## src/rtl/dice_roll_engine.sv

```systemverilog
// Unbiased multi-die roll engine: rejection-samples a stop/valid TRNG and streams 1-based results.
// Optional running sum of each request is built only when DICE_SUM_EN is defined.
module dice_roll_engine #(
  parameter int RAND_W   = 8,
  parameter int MAX_DICE = 8,
  parameter int CNT_W    = $clog2(MAX_DICE + 1),
  parameter int SUM_W    = 10
) (
  input  logic              i_clk,
  input  logic              i_reset_n,
  input  logic              i_start,
  input  logic [2:0]        i_die_sel,
  input  logic [CNT_W-1:0]  i_count,
  output logic              o_busy,
  output logic              o_stop,
  input  logic              i_rand_valid,
  input  logic [RAND_W-1:0] i_rand_data,
  output logic              o_roll_valid,
  output logic [6:0]        o_roll_data,
  output logic              o_roll_last,
  input  logic              i_roll_ready,
  output logic              o_err,
  output logic [SUM_W-1:0]  o_sum,
  output logic              o_sum_valid
);

  typedef enum logic [1:0] {IDLE, REQ, REARM, OUT} state_t;

  localparam int RANGE = 2 ** RAND_W;
  localparam int LIM_W = RAND_W + 1;

  // Largest multiple of the side count that fits in the sample range; samples
  // at or above it would bias the low faces, so they are thrown away.
  function automatic logic [LIM_W-1:0] limit_of(input logic [2:0] sel);
    case (sel)
      3'd0:    limit_of = LIM_W'((RANGE / 4) * 4);
      3'd1:    limit_of = LIM_W'((RANGE / 6) * 6);
      3'd2:    limit_of = LIM_W'((RANGE / 8) * 8);
      3'd3:    limit_of = LIM_W'((RANGE / 10) * 10);
      3'd4:    limit_of = LIM_W'((RANGE / 12) * 12);
      3'd5:    limit_of = LIM_W'((RANGE / 20) * 20);
      3'd6:    limit_of = LIM_W'((RANGE / 100) * 100);
      default: limit_of = '0;
    endcase
  endfunction

  // Constant divisors per branch keep each modulo a fixed-constant reduction.
  function automatic logic [6:0] roll_of(input logic [2:0] sel,
                                         input logic [RAND_W-1:0] data);
    int unsigned d;
    int unsigned r;
    d = 32'(data);
    case (sel)
      3'd0:    r = d % 4;
      3'd1:    r = d % 6;
      3'd2:    r = d % 8;
      3'd3:    r = d % 10;
      3'd4:    r = d % 12;
      3'd5:    r = d % 20;
      default: r = d % 100;
    endcase
    roll_of = 7'(r + 1);
  endfunction

  state_t           state_q, state_d;
  logic [2:0]       sel_q;
  logic [CNT_W-1:0] remaining_q;
  logic [6:0]       roll_q;
  logic             err_q;

  logic start_ok, start_bad, take, drop, handshake, last_die;

  assign start_ok  = (state_q == IDLE) && i_start && (i_die_sel != 3'd7) &&
                     (i_count != '0) && (i_count <= CNT_W'(MAX_DICE));
  assign start_bad = (state_q == IDLE) && i_start && !start_ok;
  assign take      = (state_q == REQ) && i_rand_valid &&
                     ({1'b0, i_rand_data} < limit_of(sel_q));
  assign drop      = (state_q == REQ) && i_rand_valid && !take;
  assign handshake = (state_q == OUT) && i_roll_ready;
  assign last_die  = (remaining_q == CNT_W'(1));

  // NOTE: every signal driven here gets a default first so no latch is inferred.
  always_comb begin
    state_d      = state_q;
    o_busy       = 1'b1;
    o_stop       = 1'b1;
    o_roll_valid = 1'b0;
    o_roll_last  = 1'b0;
    case (state_q)
      IDLE: begin
        o_busy = 1'b0;
        if (start_ok) state_d = REQ;
      end
      REQ: begin
        o_stop = 1'b0;
        if (take)      state_d = OUT;
        else if (drop) state_d = REARM;
      end
      REARM: state_d = REQ;
      OUT: begin
        o_roll_valid = 1'b1;
        o_roll_last  = last_die;
        if (handshake) state_d = last_die ? IDLE : REARM;
      end
    endcase
  end

  // NOTE: sequential state uses non-blocking assignments so all registers update together.
  always_ff @(posedge i_clk) begin
    if (!i_reset_n) begin
      state_q     <= IDLE;
      sel_q       <= '0;
      remaining_q <= '0;
      roll_q      <= '0;
      err_q       <= 1'b0;
    end else begin
      state_q <= state_d;
      err_q   <= start_bad;
      if (start_ok) begin
        sel_q       <= i_die_sel;
        remaining_q <= i_count;
      end
      if (take)      roll_q      <= roll_of(sel_q, i_rand_data);
      if (handshake) remaining_q <= remaining_q - CNT_W'(1);
    end
  end

  assign o_roll_data = roll_q;
  assign o_err       = err_q;

`ifdef DICE_SUM_EN
  logic [SUM_W-1:0] sum_q;
  logic             sum_valid_q;

  always_ff @(posedge i_clk) begin
    if (!i_reset_n) begin
      sum_q       <= '0;
      sum_valid_q <= 1'b0;
    end else begin
      sum_valid_q <= handshake && last_die;
      if (start_ok)       sum_q <= '0;
      else if (handshake) sum_q <= sum_q + SUM_W'(roll_q);
    end
  end

  assign o_sum       = sum_q;
  assign o_sum_valid = sum_valid_q;
`else
  assign o_sum       = '0;
  assign o_sum_valid = 1'b0;
`endif

endmodule

```

## config.mk

```make
export PLATFORM = asap7
export DESIGN_NAME = dice_roll_engine
export DESIGN_NICKNAME = d
export VERILOG_FILES = /design/src/rtl/dice_roll_engine.sv
export SDC_FILE = /design/constraint.sdc
export NUM_CORES = 1
export LEC_CHECK = 0
export ABC_CLOCK_PERIOD_IN_PS = 2740
export BUFFER_PORTS_ARGS = -buffer_cell BUFx3_ASAP7_75t_R
export CAP_MARGIN = 20
export CORE_UTILIZATION = 40
export CORNER = WC
export CTS_CLUSTER_DIAMETER = 5
export DETAILED_ROUTE_END_ITERATION = 7
export SETUP_SLACK_MARGIN = 10.0
export SLEW_MARGIN = 20
export SYNTH_ARGS = -nofsm -noshare
export SYNTH_HDL_FRONTEND = slang
export SYNTH_SLANG_ARGS = --single-unit
```

## constraint.sdc

```tcl
# times in ps, capacitances in fF
create_clock -name i_clk -period 2740 [get_ports i_clk]
set_input_delay 548 -clock i_clk [delete_from_list [all_inputs] [get_ports i_clk]]
set_output_delay 548 -clock i_clk [all_outputs]
set_load 5 [all_outputs]
```

==> results.json, run 1 <==
{
  "synth_top_cell_by_area": "DFFHQNx1",
  "fin_area_um2": 45.01,
  "wl_m3_um": 436,
  "ctsResizeCount": 0,
  "hold_path_depth": 2,
  "gr-total-overflow": 0,
  "maxCapViolCount": 0,
  "cts_hold_buf": 0,
  "final.min_clock_period_ps": 1829,
  "tns_ps": 0,
  "cts_made_buffers": 3,
  "hold_violations": 0,
  "drv_slew": 0,
  "routed_via_density": 7.343,
  "reg2reg_depth": 24,
  "swShare_pct": 46.06,
  "grt_max_degree": 24,
  "routed_wl_um": 899,
  "max_freq_ghz": 0.5469,
  "ant_nets": 0,
  "vias": 3422,
  "hpwl_um": 700.9,
  "clock-skew-final_ps": 7.773,
  "htreeDepth": 1,
  "seq_area_frac_synth_pct": 11.67,
  "critPathKind": "in -> reg",
  "clock_latency_ps": 68,
  "num_antenna_cells": 0,
  "fin_util_pct": 43.91,
  "p_comb_share_pct": 73.7,
  "yosysMostFrequentCell": "INVx1",
  "ir_worst_vdd_v": 0.0003636,
  "synth.avg_cell_area_um2": 0.1106,
  "ys_types": 44,
  "internal_power_w": 0.00002188,
  "synth_common_cells": "INVx1, AO21x1, BUFx2, NAND2x1",
  "grt_pass1_wl_um": 1472,
  "port_buffers": 31,
  "gp_congestion": 0.5556,
  "synth_ff_type": "DFFHQNx1",
  "wl_per_cell_um": 1.929,
  "num_rows": 37,
  "p_seq_share_pct": 16.8,
  "layout-drive-gt1-share_pct": 34.95,
  "crit_required_ps": 2785,
  "clk_pin_slew_ps": 45,
  "crit_family": "compound AO/OA/AOI/OAI gates",
  "m4_length_um": 78,
  "initialDrtViolationCount": 87,
  "ys_seq_elements": 17,
  "critPathMaxFanout": 14,
  "period_share_pct": 66.74,
  "chipHeight_um": 12.30,
  "cts_setup_buffers": 0,
  "die_x_um": 12.30,
  "ios": 43,
  "power.total_w": 0.00004150,
  "crit_top_cell": "OA211x2",
  "status": "finished, final reports clean",
  "p_switching_w": 0.00001911,
  "ys_async_sr_fraction_pct": 0,
  "rsz0062_at_grt": "false",
  "tightest_slew_ps": 192.9,
  "cp.depth": 25,
  "grt_pass1_vias": 3089,
  "slowest_delay_ps": 110,
  "leakage_nw": 502.3,
  "synth_area_um2": 42.47,
  "start_util_pct": 41.44,
  "ctsLongestPathBuffers": 2,
  "synthCells": 384,
  "grt.total_usage_pct": 7.228,
  "power_density_nw_per_um2": 922.1,
  "dieArea_um2": 151.4,
  "core_area_um2": 102.5,
  "slew_headroom_pct": 39.72,
  "final_cells": 466,
  "clkPwrFrac_pct": 9.5,
  "cts_tree": "built",
  "arrival_ps": 1873,
  "slowest_stage": "FAx1",
  "nNetsFinal": 416,
  "wl_m2_um": 362,
  "areaGrowthSynthToFinish_pct": 5.972,
  "r2r_setup_slack_ps": 1157,
  "synth.area.top_cells": "DFFHQNx1, XNOR2x2, AO21x1",
  "critPathLaunchType": "input pin",
  "synth_top_area_share_pct": 11.67,
  "critPathCaptureType": "register",
  "path_buf_inv": 3,
  "root_buffer": "BUFx2",
  "clock_sinks": 17,
  "setup_viol": 0,
  "placed_area_um2": 44.59,
  "dp_cells": 462,
  "synth.yosys.warnings": 1,
  "hp-class": "reg -> reg",
  "drtPass1Iterations": 3,
  "post-route-drc-count": 0
}
per-stage QoR:
stage               hold WS [ps]  setup slack, ps
finish                     98.19            911.4
global route               103.3            859.6
global placement           98.33            849.8
floorplan                  94.83            941.6
detailed placement         98.42            844.4
CTS                        99.01            917.6
worst min-delay path: stages (launching register included):
cell and delay, ps:
DFFHQNx1 82, AO21x1 30, AOI211x1 13
per-layer routing:
metal | track usage (%) | vias up | share of wire, %
M1 | - | 1359 | -
M5 | 1.429 | 0 | 2.3
M4 | 1.276 | 23 | 8.7
M6 | 0 | 0 | 0
M3 | 14.38 | 191 | 48
M2 | 17.86 | 1849 | 40
M7 | 0 | - | 0
registers in the layout (all words and copies together), names as in the netlist:
| register | count |
|---|---|
| o_err | 1 |
| o_roll_data | 7 |
| remaining_q | 4 |
| sel_q | 3 |
| state_q | 2 |
final timing paths:
kind | to | startpoint
max reg2reg | o_roll_data[6]$_SDFFE_PN0P_ | sel_q[0]$_SDFFE_PN0P_
max | o_roll_data[6]$_SDFFE_PN0P_ | i_rand_data[6]
min | o_roll_data[5]$_SDFFE_PN0P_ | o_roll_data[5]$_SDFFE_PN0P_
min reg2reg | o_roll_data[5]$_SDFFE_PN0P_ | o_roll_data[5]$_SDFFE_PN0P_
cell usage in the layout (no fill, tap or decap), types with 2 or more instances in the layout:
master / count
BUFx2: 5
AND4x1: 9
OR3x1: 20
NAND3x1: 2
AND5x1: 4
OAI21x1: 7
XOR2x2: 5
AOI21x1: 13
AO221x1: 7
OA211x2: 21
NOR3x1: 5
FAx1: 3
OA21x2: 21
AND3x1: 17
NAND2x1: 27
AO21x1: 30
INVx2: 2
XNOR2x2: 18
NOR2x1: 16
AOI22x1: 3
DFFHQNx1: 17
OA31x2: 3
AO22x1: 5
AO32x1: 3
OR2x2: 6
INVx1: 37
BUFx3: 31
OR4x1: 9
AND2x2: 16
AOI211x1: 6
TIELOx1: 11
kinds of logic (layout without fill, tap and decap cells):
logic type | count (synthesis) | after routing | synth area share, %
compound gates | 126 | 126 | 35.19
xor+xnor | 24 | 24 | 9.097
fa+ha+maj | 3 | 3 | 1.442
buf+inv | 78 | 76 | 11.95
flops | 17 | 17 | 11.67
other cells | 1 | 11 | 0.1030
simple gates | 135 | 135 | 30.55
area by class of cell:
cell class	instances	area, µm²
Clock buffer	4	0.4228
Fill cell	553	57.49
Inverter	39	1.735
Multi-Input combinational cell	288	32.40
Sequential cell	17	4.957
Tap cell	74	2.158
Tie cell	11	0.4811
Timing Repair Buffer	33	2.858
power by group through the flow:
stage                       Clock, W  Combinational [W]  Sequential [W]
after detailed placement           0          0.0000304      0.00000721
after global routing      0.00000422          0.0000321      0.00000700
after global placement             0          0.0000304      0.00000721
after CTS                 0.00000404          0.0000305      0.00000696
final                     0.00000394          0.0000306      0.00000695
after floorplan                    0          0.0000282      0.00000714
Note: power is estimated with default switching activity, not from simulation.
==> run 2: changes to the inputs <==
--- a/config.mk
+++ b/config.mk
@@ -5,7 +5,7 @@
 export SDC_FILE = /design/constraint.sdc
 export NUM_CORES = 1
 export LEC_CHECK = 0
-export ABC_CLOCK_PERIOD_IN_PS = 2740
+export ABC_CLOCK_PERIOD_IN_PS = 1540
 export BUFFER_PORTS_ARGS = -buffer_cell BUFx3_ASAP7_75t_R
 export CAP_MARGIN = 20
 export CORE_UTILIZATION = 40
==> constraint.sdc (replaced) <==
# times in ps, capacitances in fF
create_clock -name i_clk -period 1540 [get_ports i_clk]
set_input_delay 308 -clock i_clk [delete_from_list [all_inputs] [get_ports i_clk]]
set_output_delay 308 -clock i_clk [all_outputs]
set_load 5 [all_outputs]
==> run 2 against run 1 <==
  * Wire length increased by 3.4%
  * Via count up 3.5%
  * Critical path type unchanged
  * Combinational power up 86%
  * Clock power grew 79%
==> results.json, run 2 (synthesis results as in run 1) <==
{
  "grt_pass1_wl_um": 1514,
  "m4_length_um": 64,
  "r2r_setup_slack_ps": 152,
  "hold_path_depth": 2,
  "grt.total_usage_pct": 7.423,
  "cts_tree": "built",
  "areaGrowthSynthToFinish_pct": 9.268,
  "largest_reg_flops": 7,
  "power_density_nw_per_um2": 1646,
  "maxCapViolCount": 0,
  "tightest_slew_ps": 180.2,
  "core_area_um2": 102.5,
  "cts_made_buffers": 3,
  "ios": 43,
  "slew_headroom_pct": 43.69,
  "cts_hold_buf": 0,
  "rr_startpoint": "sel_q[1]$_SDFFE_PN0P_",
  "gp_congestion": 0.5429,
  "drtPass1Iterations": 4,
  "wl_m2_um": 392,
  "initialDrtViolationCount": 152,
  "power.total_w": 0.00007638,
  "layout-drive-gt1-share_pct": 37.90,
  "post-route-drc-count": 0,
  "cts_setup_buffers": 0,
  "clock_sinks": 17,
  "ctsLongestPathBuffers": 2,
  "reg2reg_depth": 24,
  "fin_ws_ps": 78.32,
  "ctsResizeCount": 0,
  "r2r-end": "o_roll_data[6]$_SDFFE_PN0P_",
  "crit_required_ps": 1586,
  "start_util_pct": 41.44,
  "critPathCaptureType": "register",
  "routed_via_density": 7.335,
  "nNetsFinal": 433,
  "clk_pin_slew_ps": 46,
  "num_rows": 37,
  "ant_nets": 0,
  "wl_m3_um": 454,
  "gr-total-overflow": 0,
  "chipHeight_um": 12.30,
  "period_share_pct": 94.91,
  "hpwl_um": 750.9,
  "min_from": "o_roll_data[5]$_SDFFE_PN0P_",
  "critPathMaxFanout": 10,
  "status": "finished, final reports clean",
  "vias": 3543,
  "rsz0062_at_grt": "false",
  "place_ws_ps": 3.736,
  "final_cells": 483,
  "final_common_cell": "INVx1",
  "drv_slew": 0,
  "routed_wl_um": 930,
  "hp-class": "reg -> reg",
  "clock-skew-final_ps": 6.920,
  "wl_per_cell_um": 1.925,
  "leakage_nw": 524.3,
  "dieArea_um2": 151.4,
  "grt_max_degree": 18,
  "hold_violations": 0,
  "min_to": "o_roll_data[5]$_SDFFE_PN0P_",
  "die_x_um": 12.30,
  "critPathLaunchType": "input pin",
  "arrival_ps": 1507,
  "max_freq_ghz": 0.6841,
  "num_antenna_cells": 0,
  "critPathKind": "in -> reg",
  "dp_cells": 479,
  "setup_viol": 0,
  "clock_latency_ps": 68,
  "port_buffers": 31,
  "hold-worst-slack_ps": 98.17,
  "final.min_clock_period_ps": 1462,
  "grt_pass1_vias": 3201,
  "root_buffer": "BUFx2",
  "ir_worst_vdd_v": 0.0005844,
  "tns_ps": 0,
  "final_cell_mix": "INVx1, BUFx3, AO21x1",
  "htreeDepth": 1
}
[run 2: worst max path at each step]
stage	startpoint	endpoint	slack [ps]	cells after the start
3_5_place_dp	i_rand_data[7]	o_roll_data[6]$_SDFFE_PN0P_	4	25
5_1_grt	i_rand_data[6]	o_roll_data[6]$_SDFFE_PN0P_	43	25
6_report	i_rand_data[7]	o_roll_data[6]$_SDFFE_PN0P_	78	25
4_1_cts	i_rand_data[7]	o_roll_data[6]$_SDFFE_PN0P_	77	25
3_3_place_gp	i_rand_data[7]	o_roll_data[6]$_SDFFE_PN0P_	22	25
2_1_floorplan	i_rand_data[7]	o_roll_data[6]$_SDFFE_PN0P_	3	28
[run 2: power breakdown]
part	switching, W	internal, W	total [W]
sequential	0.000000900	0.0000115	0.0000124
clock	0.00000336	0.00000369	0.00000706
combinational	0.0000305	0.0000259	0.0000569
[run 2: per-stage QoR]
step	util [%]	cell area [µm²]
after floorplan	-	43.00
after global placement	44.86	45.99
after detailed placement	44.86	45.99
after CTS	45.28	46.41
after global routing	45.28	46.41
final	45.28	46.41
[run 2: critical path: stages]
cell and delay [ps]:
BUFx3 35, OR2x2 43, OA21x2 28, OR4x1 57, AO32x1 53, AO21x1 35
XNOR2x2 48, FAx1 34, INVx1 29, FAx1 58, INVx1 33, OA211x2 58
OR3x1 67, OR3x2 73, NAND3x2 32, AOI211x1 43, BUFx2 50, OA211x2 54
XNOR2x2 48, AND4x2 65, AO221x2 61, AND3x1 45, OA211x2 58, AND4x1 49
OA211x2 38
[run 2: area by class of cell]
| class | count | area [µm²] |
|---|---|---|
| flip-flops and latches | 17 | 4.957 |
| clock buffers | 4 | 0.4228 |
| inverters | 39 | 1.735 |
| tie cells | 11 | 0.4811 |
| well taps | 74 | 2.158 |
| fillers | 596 | 56.09 |
| repair buffers | 50 | 4.243 |
| multi-input cells | 288 | 32.41 |
[run 2: routing by layer]
layer / share of wire, % / global-route usage [%]
M3: 49 / 15.07
M6: 0 / 0
M2: 42 / 18.26
M4: 6.9 / 1.064
M7: 0 / 0
M5: 2.0 / 1.402
==> run 3: changes to the inputs <==
--- a/config.mk
+++ b/config.mk
@@ -8,10 +8,12 @@
 export ABC_CLOCK_PERIOD_IN_PS = 1540
 export BUFFER_PORTS_ARGS = -buffer_cell BUFx3_ASAP7_75t_R
 export CAP_MARGIN = 20
+export CORE_ASPECT_RATIO = 0.8
 export CORE_UTILIZATION = 40
 export CORNER = WC
 export CTS_CLUSTER_DIAMETER = 5
 export DETAILED_ROUTE_END_ITERATION = 7
+export HOLD_SLACK_MARGIN = 12.0
 export SETUP_SLACK_MARGIN = 10.0
 export SLEW_MARGIN = 20
 export SYNTH_ARGS = -nofsm -noshare
==> run 3 against run 2 <==
  * Sequential power hardly changed
  * Maximum frequency decreased by 0.58%
  * Clock skew fell by 3.2 ps
  * Clock-buffer cell count stayed put
  * Clock power grew 16%
  * Register-to-register slack better by 5 ps
  * Cell area is 0.25% lower
  * Non-clock buffer count rose by 2
  * Via count up 1.6%
==> results.json, run 3 (synthesis results as in run 1) <==
{
  "status": "finished, final reports clean",
  "nNetsFinal": 435,
  "post-route-drc-count": 0,
  "critPathKind": "in -> reg",
  "fin_util_pct": 45.38,
  "largest_reg_flops": 7,
  "hp-class": "reg -> reg",
  "hold_path_depth": 2,
  "arrival_ps": 1523,
  "final_cell_mix": "INVx1, BUFx3, AO21x1",
  "routed_via_density": 7.547,
  "hpwl_um": 766.4,
  "reg2reg_depth": 24,
  "internal_power_w": 0.00004187,
  "grt_pass1_wl_um": 1541,
  "crit_required_ps": 1593,
  "power_density_nw_per_um2": 1669,
  "grt.total_usage_pct": 7.707,
  "cts_made_buffers": 3,
  "drtPass1Iterations": 4,
  "critPathLaunchType": "input pin",
  "clkPwrFrac_pct": 10.6,
  "max_freq_ghz": 0.6802,
  "r2r_setup_slack_ps": 157,
  "endpoint": "o_roll_data[6]$_SDFFE_PN0P_",
  "ctsResizeCount": 0,
  "rr_startpoint": "sel_q[1]$_SDFFE_PN0P_",
  "clock_sinks": 17,
  "tightest_slew_ps": 170.8,
  "areaGrowthSynthToFinish_pct": 8.993,
  "num_rows": 33,
  "die_x_um": 13.52,
  "critPathCaptureType": "register",
  "rsz0062_at_grt": "false",
  "r2r-end": "o_roll_data[6]$_SDFFE_PN0P_",
  "gp_congestion": 0.5552,
  "drv_slew": 0,
  "port_buffers": 31,
  "ios": 43,
  "clk_pin_slew_ps": 31,
  "grt_pass1_vias": 3148,
  "ir_worst_vdd_v": 0.0003292,
  "ant_nets": 0,
  "htreeDepth": 1,
  "slew_headroom_pct": 46.62,
  "setup_viol": 0,
  "initialDrtViolationCount": 80,
  "layout-drive-gt1-share_pct": 38.20,
  "dieArea_um2": 151.6,
  "p_comb_share_pct": 73.4,
  "clock-skew-final_ps": 3.684,
  "cts_tree": "built",
  "wl_per_cell_um": 2.004,
  "grt_max_degree": 20,
  "hold_violations": 0,
  "ctsLongestPathBuffers": 2,
  "routed_wl_um": 956,
  "cts_setup_buffers": 0,
  "root_buffer": "BUFx4",
  "leakage_nw": 526.1,
  "vias": 3600,
  "clock_latency_ps": 73,
  "power.total_w": 0.00007728,
  "cts_hold_buf": 0,
  "swShare_pct": 45.14,
  "period_share_pct": 95.47,
  "core_area_um2": 102.0,
  "chipHeight_um": 11.22,
  "gr-total-overflow": 0,
  "num_antenna_cells": 0,
  "maxCapViolCount": 0,
  "start_util_pct": 41.64,
  "p_switching_w": 0.00003489,
  "final.min_clock_period_ps": 1470,
  "p_seq_share_pct": 16.0,
  "critPathMaxFanout": 10,
  "final_common_cell": "INVx1",
  "crit_path_start": "i_rand_data[7]"
}
-- run 3: cell count changes in the layout (fill, tap and decap cells not counted) --
cell / before / now
BUFx6f: 2 / 0
BUFx4: 0 / 3
BUFx3: 31 / 33
BUFx2: 20 / 19
-- run 3: worst max-delay path, stage by stage --
cell and delay, ps:
BUFx3 31, OR2x2 41, OA21x2 28, OR4x1 56, AO32x1 53, AO21x1 36
XNOR2x2 48, FAx1 33, INVx1 29, FAx1 64, INVx1 32, OA211x2 58
OR3x1 67, OR3x2 73, NAND3x2 37, AOI211x1 34, BUFx2 57, OA211x2 60
XNOR2x2 48, AND4x2 66, AO221x2 61, AND3x1 46, OA211x2 60, AND4x1 51
OA211x2 40
-- run 3: layout make-up --
cell class	count	area [µm²]
multi-input cells	288	32.41
well taps	66	1.925
inverters	39	1.735
repair buffers	52	4.272
flip-flops and latches	17	4.957
fillers	530	55.71
tie cells	11	0.4811
clock buffers	4	0.5103
-- run 3: worst min path at each step --
stage | startpoint | end
global route | o_roll_data[3]$_SDFFE_PN0P_ | o_roll_data[3]$_SDFFE_PN0P_
global placement | o_roll_data[3]$_SDFFE_PN0P_ | o_roll_data[3]$_SDFFE_PN0P_
CTS | o_roll_data[3]$_SDFFE_PN0P_ | o_roll_data[3]$_SDFFE_PN0P_
floorplan | o_roll_data[3]$_SDFFE_PN0P_ | o_roll_data[3]$_SDFFE_PN0P_
detailed placement | o_roll_data[3]$_SDFFE_PN0P_ | o_roll_data[3]$_SDFFE_PN0P_
finish | o_roll_data[3]$_SDFFE_PN0P_ | o_roll_data[3]$_SDFFE_PN0P_
-- run 3: routing by layer --
metal | global-route usage, % | share of wire [%] | wire [µm]
M4 | 2.249 | 11 | 101
M3 | 13.64 | 43 | 415
M2 | 20.74 | 44 | 419
M6 | 0 | 0 | 0
M7 | 0 | 0 | 0
M5 | 0.8174 | 2.1 | 20
-- run 3: through the flow --
step / area (µm²) / cells / hold slack [ps] / worst slack, ps / TNS, ps
2_1_floorplan: 43.00 / 394 / 94.83 / 3.125 / 0
3_3_place_gp: 45.78 / 473 / 99.41 / 11.18 / 0
3_5_place_dp: 45.78 / 473 / 99.39 / -10.03 / -10.03
4_1_cts: 46.29 / 477 / 100.1 / 71.09 / 0
5_1_grt: 46.29 / 477 / 104.1 / 29.18 / 0
6_report: 46.29 / 477 / 99.43 / 69.83 / 0
-- run 3: power groups by stage --
stage / Combinational [W] / Sequential, W / Clock (W)
6_report: 0.0000567 / 0.0000124 / 0.00000817
5_1_grt: 0.0000594 / 0.0000125 / 0.00000867
4_1_cts: 0.0000565 / 0.0000124 / 0.00000829
3_5_place_dp: 0.0000564 / 0.0000128 / 0
3_3_place_gp: 0.0000561 / 0.0000128 / 0
2_1_floorplan: 0.0000502 / 0.0000127 / 0
